==> src/rtl/si5340_init_sequencer.sv <==
// Si5340 bring-up sequencer: streams the config ROM into register
// requests, honours delay words, then polls status until ready.
module si5340_init_sequencer #(
  parameter int          WORD_NUMBER = 512,
  parameter int          CLK_FREQ_HZ = 50_000_000,
  parameter logic [15:0] DELAY_MARK  = 16'hFFFF,
  parameter logic [15:0] STATUS_ADDR = 16'h00FE,
  parameter logic [7:0]  READY_VALUE = 8'h0F,
  parameter int          POLL_TRIES  = 16,
  parameter int          POLL_GAP    = 5000,
  localparam int AW = (WORD_NUMBER > 1) ? $clog2(WORD_NUMBER) : 1
) (
  input  logic          clk_i,
  input  logic          arstn_i,
  input  logic          start_i,
  output logic [AW-1:0] rom_addr_o,
  input  logic [23:0]   rom_data_i,
  output logic          req_valid_o,
  input  logic          req_ready_i,
  output logic          req_rw_o,
  output logic [15:0]   req_addr_o,
  output logic [7:0]    req_data_o,
  input  logic          rsp_valid_i,
  input  logic          rsp_nack_i,
  input  logic [7:0]    rsp_data_i,
  output logic          busy_o,
  output logic          done_o,
  output logic          error_o,
  output logic [1:0]    err_code_o,
  output logic [AW-1:0] err_index_o
);

  localparam int TICKS = CLK_FREQ_HZ / 1000;
  localparam int TW = (TICKS > 1) ? $clog2(TICKS) : 1;
  localparam int CW = $clog2(POLL_TRIES + 1);
  localparam int GW = (POLL_GAP > 0) ? $clog2(POLL_GAP + 1) : 1;
  localparam int PRE = (TICKS > 5) ? 5 : 0;

  localparam logic [AW-1:0] LAST = AW'(WORD_NUMBER - 1);
  localparam logic [TW-1:0] TICK_LAST = TW'(TICKS - 1);
  localparam logic [TW-1:0] TICK_PRE = TW'(PRE);
  localparam logic [CW-1:0] TRY_MAX = CW'(POLL_TRIES);
  localparam logic [GW-1:0] GAP_LAST =
    GW'((POLL_GAP > 0) ? POLL_GAP - 1 : 0);

  typedef enum logic [3:0] {
    IDLE, FETCH, DECODE, ISSUE, WAIT_RSP, DELAY,
    POLL_ISSUE, POLL_WAIT, POLL_GAP_S, DONE, ERROR
  } state_t;

  state_t          state_q, state_d;
  logic [AW-1:0]   idx_q;
  logic [7:0]      ms_q;
  logic [TW-1:0]   tick_q;
  logic [CW-1:0]   try_q;
  logic [GW-1:0]   gap_q;
  logic            rw_q;
  logic [15:0]     addr_q;
  logic [7:0]      data_q;
  logic [1:0]      code_q;
  logic [AW-1:0]   eidx_q;

  logic            is_mark;
  logic            tick_end;
  logic            delay_end;
  logic            word_last;
  logic            poll_ok;
  logic [CW-1:0]   try_inc;
  logic            tries_out;
  logic            gap_end;
  logic            advance;
  logic            restart;

  assign is_mark   = rom_data_i[23:8] == DELAY_MARK;
  assign tick_end  = tick_q == TICK_LAST;
  assign delay_end = (ms_q == 8'd0) ||
                     (ms_q == 8'd1 && tick_end);
  assign word_last = idx_q == LAST;
  assign poll_ok   = !rsp_nack_i && rsp_data_i == READY_VALUE;
  assign try_inc   = try_q + 1'b1;
  assign tries_out = try_inc == TRY_MAX;
  assign gap_end   = gap_q == GAP_LAST;
  assign advance   =
    (state_q == WAIT_RSP && rsp_valid_i && !rsp_nack_i) ||
    (state_q == DELAY && delay_end);
  assign restart   = start_i &&
    (state_q == IDLE || state_q == DONE || state_q == ERROR);

  always_ff @(posedge clk_i or negedge arstn_i) begin
    if (!arstn_i) state_q <= IDLE;
    else          state_q <= state_d;
  end

  always_comb begin
    state_d = state_q;
    unique case (state_q)
      IDLE, DONE, ERROR:
        if (start_i) state_d = FETCH;
      FETCH:  state_d = DECODE;
      DECODE: state_d = is_mark ? DELAY : ISSUE;
      ISSUE:
        if (req_ready_i) state_d = WAIT_RSP;
      WAIT_RSP:
        if (rsp_valid_i) begin
          if (rsp_nack_i)     state_d = ERROR;
          else if (word_last) state_d = POLL_ISSUE;
          else                state_d = FETCH;
        end
      DELAY:
        if (delay_end)
          state_d = word_last ? POLL_ISSUE : FETCH;
      POLL_ISSUE:
        if (req_ready_i) state_d = POLL_WAIT;
      POLL_WAIT:
        if (rsp_valid_i) begin
          if (poll_ok)        state_d = DONE;
          else if (tries_out) state_d = ERROR;
          else                state_d = POLL_GAP_S;
        end
      POLL_GAP_S:
        if (gap_end) state_d = POLL_ISSUE;
      default: state_d = IDLE;
    endcase
  end

  always_ff @(posedge clk_i or negedge arstn_i) begin
    if (!arstn_i) begin
      idx_q  <= '0;
      ms_q   <= '0;
      tick_q <= '0;
      try_q  <= '0;
      gap_q  <= '0;
      rw_q   <= 1'b0;
      addr_q <= '0;
      data_q <= '0;
      code_q <= '0;
      eidx_q <= '0;
    end else begin
      if (restart) begin
        idx_q  <= '0;
        code_q <= '0;
        eidx_q <= '0;
      end
      if (state_q == DECODE) begin
        if (is_mark) begin
          ms_q   <= rom_data_i[7:0];
          // first ms absorbs fetch/decode overhead: next request
          // lands N ms after the previous response
          tick_q <= TICK_PRE;
        end else begin
          addr_q <= rom_data_i[23:8];
          data_q <= rom_data_i[7:0];
          rw_q   <= 1'b0;
        end
      end
      if (state_q == WAIT_RSP && rsp_valid_i && rsp_nack_i) begin
        code_q <= 2'b01;
        eidx_q <= idx_q;
      end
      if (state_q == DELAY && !delay_end) begin
        if (tick_end) begin
          tick_q <= '0;
          ms_q   <= ms_q - 8'd1;
        end else begin
          tick_q <= tick_q + 1'b1;
        end
      end
      if (advance) begin
        if (word_last) begin
          try_q  <= '0;
          rw_q   <= 1'b1;
          addr_q <= STATUS_ADDR;
          data_q <= 8'h00;
        end else begin
          idx_q <= idx_q + 1'b1;
        end
      end
      if (state_q == POLL_WAIT && rsp_valid_i && !poll_ok) begin
        try_q <= try_inc;
        gap_q <= '0;
        if (tries_out) code_q <= 2'b10;
      end
      if (state_q == POLL_GAP_S) gap_q <= gap_q + 1'b1;
    end
  end

  always_comb begin
    req_valid_o = 1'b0;
    busy_o      = 1'b1;
    done_o      = 1'b0;
    error_o     = 1'b0;
    unique case (state_q)
      ISSUE, POLL_ISSUE: req_valid_o = 1'b1;
      IDLE:  busy_o = 1'b0;
      DONE: begin
        busy_o = 1'b0;
        done_o = 1'b1;
      end
      ERROR: begin
        busy_o  = 1'b0;
        error_o = 1'b1;
      end
      default: ;
    endcase
  end

  assign rom_addr_o  = idx_q;
  assign req_rw_o    = rw_q;
  assign req_addr_o  = addr_q;
  assign req_data_o  = data_q;
  assign err_code_o  = code_q;
  assign err_index_o = eidx_q;

endmodule

==> config.mk <==
export PLATFORM = asap7
export DESIGN_NAME = si5340_init_sequencer
export DESIGN_NICKNAME = d
export VERILOG_FILES = /design/src/rtl/si5340_init_sequencer.sv
export SDC_FILE = /design/constraint.sdc
export NUM_CORES = 1
export LEC_CHECK = 0
export BUFFER_PORTS_ARGS = -buffer_cell BUFx2_ASAP7_75t_R
export CORE_MARGIN = 0.5
export CORE_UTILIZATION = 55
export CORNER = BC
export CTS_BUF_LIST = BUFx4_ASAP7_75t_R BUFx8_ASAP7_75t_R
export CTS_CLUSTER_SIZE = 28
export DETAILED_ROUTE_END_ITERATION = 8
export PLACE_DENSITY = 0.88
export SLEW_MARGIN = 20
export SYNTH_ARGS = -nofsm -noshare
export SYNTH_HDL_FRONTEND = slang
export SYNTH_SLANG_ARGS = --single-unit
==> constraint.sdc <==
# times in ps, capacitances in fF
create_clock -name clk_i -period 260 [get_ports clk_i]
set_input_delay 26 -clock clk_i [delete_from_list [all_inputs] [get_ports clk_i]]
set_output_delay 26 -clock clk_i [all_outputs]
set_load 1 [all_outputs]
======== Word level (Yosys, flattened, before mapping) ========
Index checks and enable logic that the tools add are counted.
word-level totals
  register bits ........................... 91
  output and inout port bits .............. 49
  input bits .............................. 38
  word-level logic and storage cells ...... 121
cells by class
  equal/unequal tests ..................... 24
  reductions and logical operators ........ 30
  mux-type cells .......................... 51
  add/subtract/negate cells ............... 5
operators with widths
  operator               number
  $mux 16                8
  $mux 8                 8
  $mux 9                 5
  $pmux 4 s9             1
  $eq 16x16->1 const B   2
  $mux 4                 8
  $mux 13                2
  $add 16x1->16 const B  1
  $eq 4x3->1 const B     4
  $mux 5                 3
  $add 13x1->13 const B  1
  $eq 13x13->1 const B   1
  $eq 4x4->1 const B     3
  $mux 2                 6
  $ne 2x2->1 const B     6
  $reduce_bool 2->1      6
  $logic_and 1x1->1      10
  $add 9x1->9 const B    1
  $eq 9x9->1 const B     1
  $eq 4x2->1 const B     2
  $eq 8x1->1 const B     1
  $eq 8x4->1 const B     1
  $logic_not 8->1        1
  $mux 1                 8
  13 further kinds       20

======== Depth between registers and ports, before layout ========
Gate-level depths: netlist (run 1).
  word-level depth ........................ 8
  depth in mapped cells ................... 9
  mapped depth without buffers ............ 6

======== Worst setup path before layout (run 1) ========
No wires, ideal clock.
  path kind ............................... register -> register
  start ................................... reg tick_q[1]
  end ..................................... reg tick_q[6]
  period minus slack after synthesis ...... 246.1 ps
  path buffers ............................ 1
  data required time ...................... 245.3 ps
  stages on the path, launching flop included .. 8
  slack ................................... 13.9 ps
  library setup time ...................... 14.7 ps
  data arrival time ....................... 231.4 ps
  cells stage by stage .................... DFFASRHQNx1 OR4x1 OR5x1 OR4x2 AOI21x1 BUFx3 AO21x1 OA21x2
between the ends
  cells in the longest elaborated chain, start to end .. 7
  elaborated cells on any way between the ends .. 11
  those cells by class .................... add/sub (1); eq/ne (1); mux (2); reduce/logical (7)
ends and longest elaborated chain
  element                                                RTL line  RTL
  start, declared                                        54        logic [TW-1:0] tick_q;
  start signal, assigned                                 165       tick_q <= tick_q + 1'b1;
  branches (longest 7 deep; another with $add 16x1->16)  --
Several ways; the timed one is not identified.
A chain may end at the register's enable or synchronous reset.

======== Final worst setup path (run 1) ========
  start ................................... reg tick_q[3]
  end ..................................... reg state_q[2]
between the ends
  cells in the longest elaborated chain, start to end .. 5
ends and longest elaborated chain
  element                     RTL line  RTL
  $eq 16x16->1                75        assign tick_end = tick_q == TICK_LAST;
  $logic_and 1x1->1           77        (ms_q == 8'd1 && tick_end);
  $logic_or 1x1->1            76        assign delay_end = (ms_q == 8'd0) ||
  $ne 2x2->1 (no line)        --
  $reduce_and 7->1 (no line)  --
  end signal, assigned        91        else state_q <= state_d;
  end, declared               51        state_t state_q, state_d;
No other way between the ends.

==> results.txt, run 1 <==
Outcome: finished, final reports clean
Site Rows: 43
Wire length per cell: 1.80 um
Worst hold margin: 2.64 ps
Clock skew: 3.51 ps
CTS clk-pin slew, worst paths: 20 ps
Number of max-cap violations: 0
Simple logic cell fraction of the synthesized area: 0.239
Fin crit period: 250 ps
FMAX: 3.99 GHz
Core footprint: 137 sq um
Critical-path maximum fanout: 11
Residual overflow from global routing: 0
Starting Density: 0.565
Die Y-Extent: 12.9 um
Die Wd: 12.9 um
TritonCTS clock tree: done
Pwr Total: 0.00205 W
DR iter-0 viols: 203
CTS resizes: 0
IO buf count: 86
Post-synthesis register bit count: 91
Sink Count: 91
IR drop worst, VDD: 6.01 mV
Clk root buf: BUFx4
Die footprint: 165 sq um
Netlist cell types: 35
Max-slew violation count: 0
Unrepaired setup endpoints after global routing: no
Final Cycle Share: 0.963
Drt pass-1 iters: 4
Layout net count: 813
Layout area overhead: 20.2%
Worst hold path type: input pin to flip-flop
Share of cells above drive strength 1: 0.321
H-Tree Depth: 3
Clk buf depth: 2
CP max-delay cell: DFFASRHQNx1
Adder-cell share of the synthesized area: 0.00170
Routability cong.: 0.576
Cells along the critical path: OR4x1 > OR5x1 > OR4x2 > AND2x2 > NOR2x2 > OA22x2
Worst Path Required: 295 ps
RR Startpoint: tick_q[3]
Drc violations: 0
Antenna Nets Post-Route: 0
Post-Syn Area: 77.3 sq um
Filler cells: 672
Critical path launch point: tick_q[3]
Largest net degree at the start of global routing: 73
Syn_area_per_cell: 0.134 sq um
Crit path capture type: flip-flop
Final Hold Fails: 0
Mapped Cells: 576
DP HPWL: 1160 um
CP peak stage delay: 50 ps
HP Start: rom_data_i[6]
Setup_tns: 0 ps
Post-synthesis compound-gate area fraction: 0.224
Leakage power figure: 47.6 nW
Via Count: 6150
Largest family of logic cells by synthesized area: simple AND/OR/NAND/NOR gates
Max transition margin: 0.617
Ys Warns: 1
Xor/xnor share of the synthesized area: 0.00415
Ant diodes: 0
GRT Util Overall: 0.118
Vias per std cell: 7.10
Final setup fails: 0
Crit path DAT: 285 ps
Wirelength, routed: 1560 um
PD cells: 22000 mW/mm^2
Vias in the first global route: 5614
Post-synthesis sequential area ratio: 0.446
Setup CP Type: flip-flop to flip-flop
First-pass GRT wire length: 2530 um
Worst skew pair latency: 49 ps
Startpoint Class: flip-flop
Actual transition at the worst max-transition pin: 122 ps
# IOs: 87
Num CTS Buffers: 9
[critical path: cells and delay by family (launching register included)]
family | cells | cell delay (ps)
AO/OA/AOI/OAI | 1 | 19
flip-flops | 1 | 50
AND/OR/NAND/NOR | 5 | 166
[Yosys cell counts (all sizes together)]
cell type	instances	share of area
INV	96	0.054
DFFASRHQN	91	0.45
AO21	42	0.048
NAND2	36	0.041
OA21	32	0.042
BUF	30	0.030
OAI21	25	0.038
AND3	24	0.027
NOR2	24	0.028
OA211	24	0.036
OR2	24	0.027
OR3	24	0.027
AND2	17	0.019
AND4	17	0.022
OR4	13	0.017
AO221	11	0.021
AO32	11	0.017
OR5	8	0.012
AND5	6	0.0091
AOI21	6	0.0091
OA22	3	0.0057
AO22	2	0.0034
NAND3	2	0.0042
NOR3	2	0.0042
AOI211	1	0.0023
AOI22	1	0.0019
MAJ	1	0.0017
TIEHI	1	0.00057
XNOR2	1	0.0021
XOR2	1	0.0021
[registers in the layout, summed over array words and instances (netlist names)]
| name | count |
|---|---|
| state_q | 4 |
| req_rw_o | 1 |
| tick_q | 16 |
| err_code_o | 2 |
| gap_q | 13 |
| ms_q | 8 |
| req_data_o | 8 |
| try_q | 5 |
| req_addr_o | 16 |
| rom_addr_o | 9 |
| err_index_o | 9 |
[kinds of logic after synthesis]
family / after synthesis
AND/OR/NAND/NOR: 197
AO/OA/AOI/OAI: 158
buffers and inverters: 126
flip-flops: 91
XOR/XNOR: 2
adder cells (fa/ha/maj): 1
other: 1
[layout by cell type, fill, tap and decap left out, types with 2 or more instances in the layout]
cell | Yosys | routed
OA21x2 | 32 | 32
OR5x1 | 8 | 8
INVx2 | 0 | 2
OR2x2 | 24 | 24
AOI21x1 | 6 | 6
AND5x1 | 6 | 6
OAI21x1 | 25 | 25
BUFx2 | 27 | 102
DFFASRHQNx1 | 91 | 91
AND3x1 | 24 | 24
AND4x1 | 17 | 17
BUFx4 | 0 | 11
AO21x1 | 41 | 41
BUFx6f | 2 | 3
AND2x2 | 17 | 17
NAND3x1 | 2 | 2
BUFx3 | 1 | 23
AO221x1 | 11 | 11
OA22x2 | 3 | 3
OA211x2 | 24 | 24
NOR3x1 | 2 | 2
NAND2x1 | 36 | 36
OR4x1 | 12 | 12
AO22x1 | 2 | 2
TIEHIx1 | 1 | 91
NOR2x1 | 23 | 23
AO32x1 | 11 | 11
OR3x1 | 24 | 24
INVx1 | 96 | 96
[final cells by class]
type	count	area, sq um	area share
tie cells	91	3.98	0.0429
repair buffers	128	9.89	0.106
clock buffers	12	1.30	0.0140
inverters	96	4.20	0.0452
flip-flops and latches	91	34.5	0.372
well taps	86	2.51	0.0270
multi-input cells	358	36.2	0.390
clock inverters	4	0.306	0.00330
[through the flow]
stage          area [sq um]  worst slack [ps]  utilization  std cells
2_1_floorplan          81.2              13.9            -        666
3_5_place_dp           89.9              7.38        0.658        833
6_report               92.8              9.66        0.679        866
5_1_grt                92.8              3.19        0.679        866
3_3_place_gp           89.9              13.1        0.658        833
4_1_cts                92.6              3.60        0.678        864
[what timing repair did]
action                                  CTS  global route
setup buffers                             0             1
endpoints found under the setup margin    0             9
hold buffers                             15             1
endpoints found under the hold margin    33             2
[per-layer routing]
layer | track usage | wire length (um) | up-vias
M7 | 0 | 0 | -
M6 | 0 | 0 | 0
M5 | 0.0417 | 60 | 0
M4 | 0.0217 | 170 | 64
M3 | 0.241 | 802 | 443
M2 | 0.273 | 523 | 3344
M1 | - | - | 2299
[power by group]
part / internal, W / total (W) / switching (W) / leakage [nW]
Combinational: 0.000527 / 0.00102 / 0.000494 / 36.5
Sequential: 0.000615 / 0.000723 / 0.000108 / 9.96
Clock: 0.000126 / 0.000304 / 0.000178 / 1.20
[worst paths after layout]
kind,endpoint,slack (ps),cells past startpoint
hold / removal,ms_q[6],3,3
hold reg to reg,err_index_o[7],40,1
min in group asynchronous,req_addr_o[1],14,4
setup / recovery,state_q[2],10,6
setup reg to reg,state_q[2],10,6
max in group asynchronous,tick_q[14],208,4
(Power assumes the default switching activity.)
==> run 2, diff against run 1 <==
- CORE_UTILIZATION: 55 -> 59
- PLACE_DENSITY: 0.88 -> 0.93
- SETUP_SLACK_MARGIN: not set -> 2.0
==> results.txt, run 2 (synthesis results as in run 1) <==
# IOs: 87
Max transition margin: 0.633
Crit path DAT: 290 ps
Clock network fraction of design power: 0.141
IR drop worst, VDD: 7.31 mV
TritonCTS clock tree: done
Worst Path Required: 295 ps
Share of cells above drive strength 1: 0.321
Layout net count: 813
Worst R2R Setup Slack: 4 ps
Drc violations: 0
Fin crit period: 256 ps
Wl on M2: 511 um
Ant diodes: 0
Vias in the first global route: 5684
Sink Count: 91
Die footprint: 155 sq um
Clk buf depth: 2
Crit path capture type: flip-flop
P_sw: 0.000785 W
Switching Fraction: 0.386
H-Tree Depth: 3
CTS resizes: 0
Number of max-cap violations: 0
Worst skew pair latency: 49 ps
Routed wl M4: 203 um
Final Cycle Share: 0.983
Reg2Reg Depth: 6
CTS clk-pin slew, worst paths: 20 ps
DP HPWL: 1220 um
Worst hold path type: input pin to async pin
Clock skew: 3.72 ps
Clk root buf: BUFx4
PnR worst setup slack: 4.50 ps
Setup_tns: 0 ps
Largest net degree at the start of global routing: 34
Startpoint Class: flip-flop
Comb power frac: 0.499
Final Hold Fails: 0
Max-slew violation count: 0
IO buf count: 86
Sequential share of power: 0.360
Crit Reg-Reg Endpoint: state_q[2]
Most frequent cells in the layout: BUFx2 (103), INVx1 (96), DFFASRHQNx1 (91), TIEHIx1 (91), AO21x1 (41)
Die Y-Extent: 12.4 um
Layout area overhead: 19.8%
Setup CP Type: flip-flop to flip-flop
Leakage power figure: 47.2 nW
Wirelength, routed: 1620 um
Wire length per cell: 1.88 um
Outcome: finished, final reports clean
GRT Util Overall: 0.134
Int Power: 0.00125 W
First-pass GRT wire length: 2650 um
Final setup fails: 0
RR Startpoint: tick_q[0]
Via Count: 6184
Vias per std cell: 7.16
Critical-path maximum fanout: 11
Actual transition at the worst max-transition pin: 117 ps
PD cells: 22000 mW/mm^2
M3 routed WL: 851 um
DR iter-0 viols: 231
Unrepaired setup endpoints after global routing: yes
Drt pass-1 iters: 6
Antenna Nets Post-Route: 0
Post-placement worst setup slack: 7.05 ps
Die Wd: 12.4 um
Num CTS Buffers: 9
Commonest non-fill, non-tap cell in the layout: BUFx2
Residual overflow from global routing: 0
Crit path to: state_q[2]
Routability cong.: 0.628
Core footprint: 129 sq um
Site Rows: 42
Uppermost layer routed: M5
Critical path launch point: tick_q[0]
FMAX: 3.91 GHz
Starting Density: 0.598
run 2: how the worst min path moves through the flow:
stage                       start             end  slack [ps]  cells after the start
global route        rom_data_i[0]         ms_q[0]         0.3                      4
finish                    arstn_i      state_q[3]         0.1                      2
detailed placement  rom_addr_o[7]  err_index_o[7]          41                      1
global placement    rom_addr_o[7]  err_index_o[7]          40                      1
floorplan                 arstn_i   err_code_o[0]           9                      0
CTS                 rom_data_i[6]         ms_q[6]         0.1                      3
run 2: metrics by stage:
| stage | hold slack [ps] | util | total power, W | area, sq um | std cells |
|---|---|---|---|---|---|
| after floorplan | 9.10 | - | 0.00152 | 81.2 | 666 |
| after global placement | 40.3 | 0.694 | 0.00171 | 89.7 | 830 |
| after detailed placement | 41.3 | 0.694 | 0.00173 | 89.7 | 830 |
| after CTS | 0.105 | 0.713 | 0.00202 | 92.2 | 860 |
| after global routing | 0.327 | 0.716 | 0.00210 | 92.5 | 864 |
| final | 0.0994 | 0.716 | 0.00203 | 92.5 | 864 |
run 2: worst max-delay path, stage by stage, from the launching register on:
cell and delay (ps):
DFFASRHQNx1 52, OR4x1 38, OR5x1 38, OR4x2 41, AND2x2 33, NOR2x2 15
OA22x2 19
run 2: layout make-up:
class,count,area (sq um)
Clock inverter,5,0.350
Sequential cell,91,34.5
Timing Repair Buffer,128,9.75
Inverter,96,4.20
Multi-Input combinational cell,358,36.2
Clock buffer,11,1.12
Fill cell,566,36.7
Tie cell,91,3.98
Tap cell,84,2.45
run 2: repair_timing:
action / CTS / global route
hold endpoints to repair: 43 / 3
hold buffers: 14 / 3
setup endpoints to repair: 0 / 12
setup buffers: 0 / 1
run 2: power groups by stage:
stage | clock network, W | logic (W) | registers (W)
after floorplan | 0 | 0.000789 | 0.000729
after global placement | 0 | 0.000973 | 0.000737
after detailed placement | 0 | 0.000990 | 0.000743
after CTS | 0.000289 | 0.000998 | 0.000730
after global routing | 0.000306 | 0.00105 | 0.000738
final | 0.000287 | 0.00101 | 0.000731
run 2: routing by layer:
layer  up-vias  global-route usage
M1        2299                   -
M5           0              0.0400
M4          73              0.0248
M2        3277               0.304
M3         535               0.289
M6           0                   0
M7           -                   0
==> run 3, diff against run 2 <==
- HOLD_SLACK_MARGIN: not set -> 3.0
==> results.txt, run 3 (synthesis results as in run 1) <==
CP peak stage delay: 52 ps
Max-slew violation count: 0
Commonest non-fill, non-tap cell in the layout: BUFx2
Routability cong.: 0.628
Leakage power figure: 47.6 nW
PnR worst setup slack: 4.83 ps
IO buf count: 86
GRT Util Overall: 0.136
Post-detailed-placement cell area: 89.7 sq um
Die Wd: 12.4 um
Via Count: 6229
Wl on M2: 516 um
Vias per std cell: 7.14
Residual overflow from global routing: 0
PD cells: 21900 mW/mm^2
Drt pass-1 iters: 4
Crit path capture type: flip-flop
HP Start: rom_data_i[4]
Vias in the first global route: 5707
Wirelength, routed: 1640 um
Cells along the critical path: OR4x1 > OR5x1 > OR4x2 > AOI21x1 > BUFx6f > AO21x1 > AO32x1
Setup CP Type: flip-flop to flip-flop
M3 routed WL: 868 um
Max transition margin: 0.666
Startpoint Class: flip-flop
Site Rows: 42
Critical path's top delay family: simple AND/OR/NAND/NOR gates
Final Cycle Share: 0.981
IR drop worst, VDD: 7.42 mV
Comb power frac: 0.500
Area of the multi-input gates: 36.2 sq um
H-Tree Depth: 3
Reg2Reg Depth: 7
Crit path DAT: 290 ps
CP max-delay cell: DFFASRHQNx1
FMAX: 3.92 GHz
RR Startpoint: tick_q[0]
Worst Hold Path Cells: 3
Worst skew pair latency: 49 ps
Routed wl M4: 201 um
Critical-path maximum fanout: 13
Worst Path Required: 295 ps
Die footprint: 155 sq um
Antenna Nets Post-Route: 0
Clock network fraction of design power: 0.142
Register area: 34.5 sq um
First-pass GRT wire length: 2670 um
Clk root buf: BUFx4
Worst hold path type: input pin to flip-flop
Cell area after layout: 93.1 sq um
DP HPWL: 1220 um
Sink Count: 91
Sequential share of power: 0.359
P_sw: 0.000789 W
Clock skew: 3.94 ps
Num CTS Buffers: 9
Die Y-Extent: 12.4 um
Fin crit period: 255 ps
Core footprint: 129 sq um
Filler cells: 564
Worst R2R Setup Slack: 5 ps
Setup_tns: 0 ps
Number of stages on the worst setup path: 7
CTS resizes: 0
Starting Density: 0.598
Ant diodes: 0
CTS clk-pin slew, worst paths: 21 ps
Unrepaired setup endpoints after global routing: yes
Buf/Inv on CP: 1
DR iter-0 viols: 196
Share of cells above drive strength 1: 0.327
Actual transition at the worst max-transition pin: 107 ps
Wire length per cell: 1.88 um
# IOs: 87
Largest net degree at the start of global routing: 34
Layout net count: 821
Number of max-cap violations: 0
Outcome: finished, final reports clean
Clk buf depth: 2
Final Hold Fails: 0
Int Power: 0.00125 W
TritonCTS clock tree: done
Switching Fraction: 0.387
Layout area overhead: 20.5%
Critical path launch point: tick_q[0]
Post-placement worst setup slack: 7.05 ps
Drc violations: 0
Final setup fails: 0
Most frequent cells in the layout: BUFx2 (111), INVx1 (96), DFFASRHQNx1 (91), TIEHIx1 (91), AO21x1 (41)
-- run 3: changes by cell type in the layout (fill, tap and decap cells not counted) --
| cell | before | now |
|---|---|---|
| BUFx2 | 103 | 111 |
-- run 3: area by class of cell --
| cell class | count | share of cell area |
|---|---|---|
| clock buffers | 11 | 0.0121 |
| tie cells | 91 | 0.0427 |
| multi-input cells | 358 | 0.389 |
| repair buffers | 136 | 0.111 |
| flip-flops and latches | 91 | 0.370 |
| inverters | 96 | 0.0451 |
| clock inverters | 5 | 0.00376 |
| well taps | 84 | 0.0263 |
-- run 3: power groups by stage --
stage	clock (W)	sequential [W]	combinational, W
2_1_floorplan	0	0.000729	0.000789
6_report	0.000289	0.000731	0.00102
3_5_place_dp	0	0.000743	0.000990
3_3_place_gp	0	0.000737	0.000973
4_1_cts	0.000289	0.000730	0.00100
5_1_grt	0.000308	0.000739	0.00106
-- run 3: worst reg2reg max path, delay by kind of cell (launching register included) --
kind / cells / stage delay (ps)
and+or+nand+nor: 3 / 118
DFF: 1 / 52
AOI/OAI and AO/OA: 3 / 52
buffers and inverters: 1 / 19
-- run 3: through the flow --
| stage | utilization | total power (W) | hold WS (ps) | std cells |
|---|---|---|---|---|
| floorplan | - | 0.00152 | 9.10 | 666 |
| global placement | 0.694 | 0.00171 | 40.3 | 830 |
| detailed placement | 0.694 | 0.00173 | 41.3 | 830 |
| CTS | 0.717 | 0.00202 | 3.02 | 866 |
| global route | 0.721 | 0.00210 | 3.21 | 872 |
| finish | 0.721 | 0.00204 | 6.45 | 872 |
-- run 3: worst paths after layout --
| path | to |
|---|---|
| setup reg to reg | tick_q[9] |
| max in group asynchronous | req_data_o[5] |
| hold / removal | ms_q[4] |
| min in group asynchronous | tick_q[2] |
| hold reg to reg | err_index_o[7] |
| setup / recovery | tick_q[9] |
-- run 3: repair_timing --
action	4_1_cts	5_1_grt
setup buffers	0	1
hold buffers	20	5
endpoints found under the hold margin	48	5
setup endpoints to repair	0	11
-- run 3: per-layer routing --
metal,GRT usage,vias to the layer above,part of all wire
M1,-,2315,-
M3,0.293,533,0.53
M4,0.0248,78,0.12
M2,0.307,3303,0.31
M7,0,-,0
M5,0.0400,0,0.034
M6,0,0,0
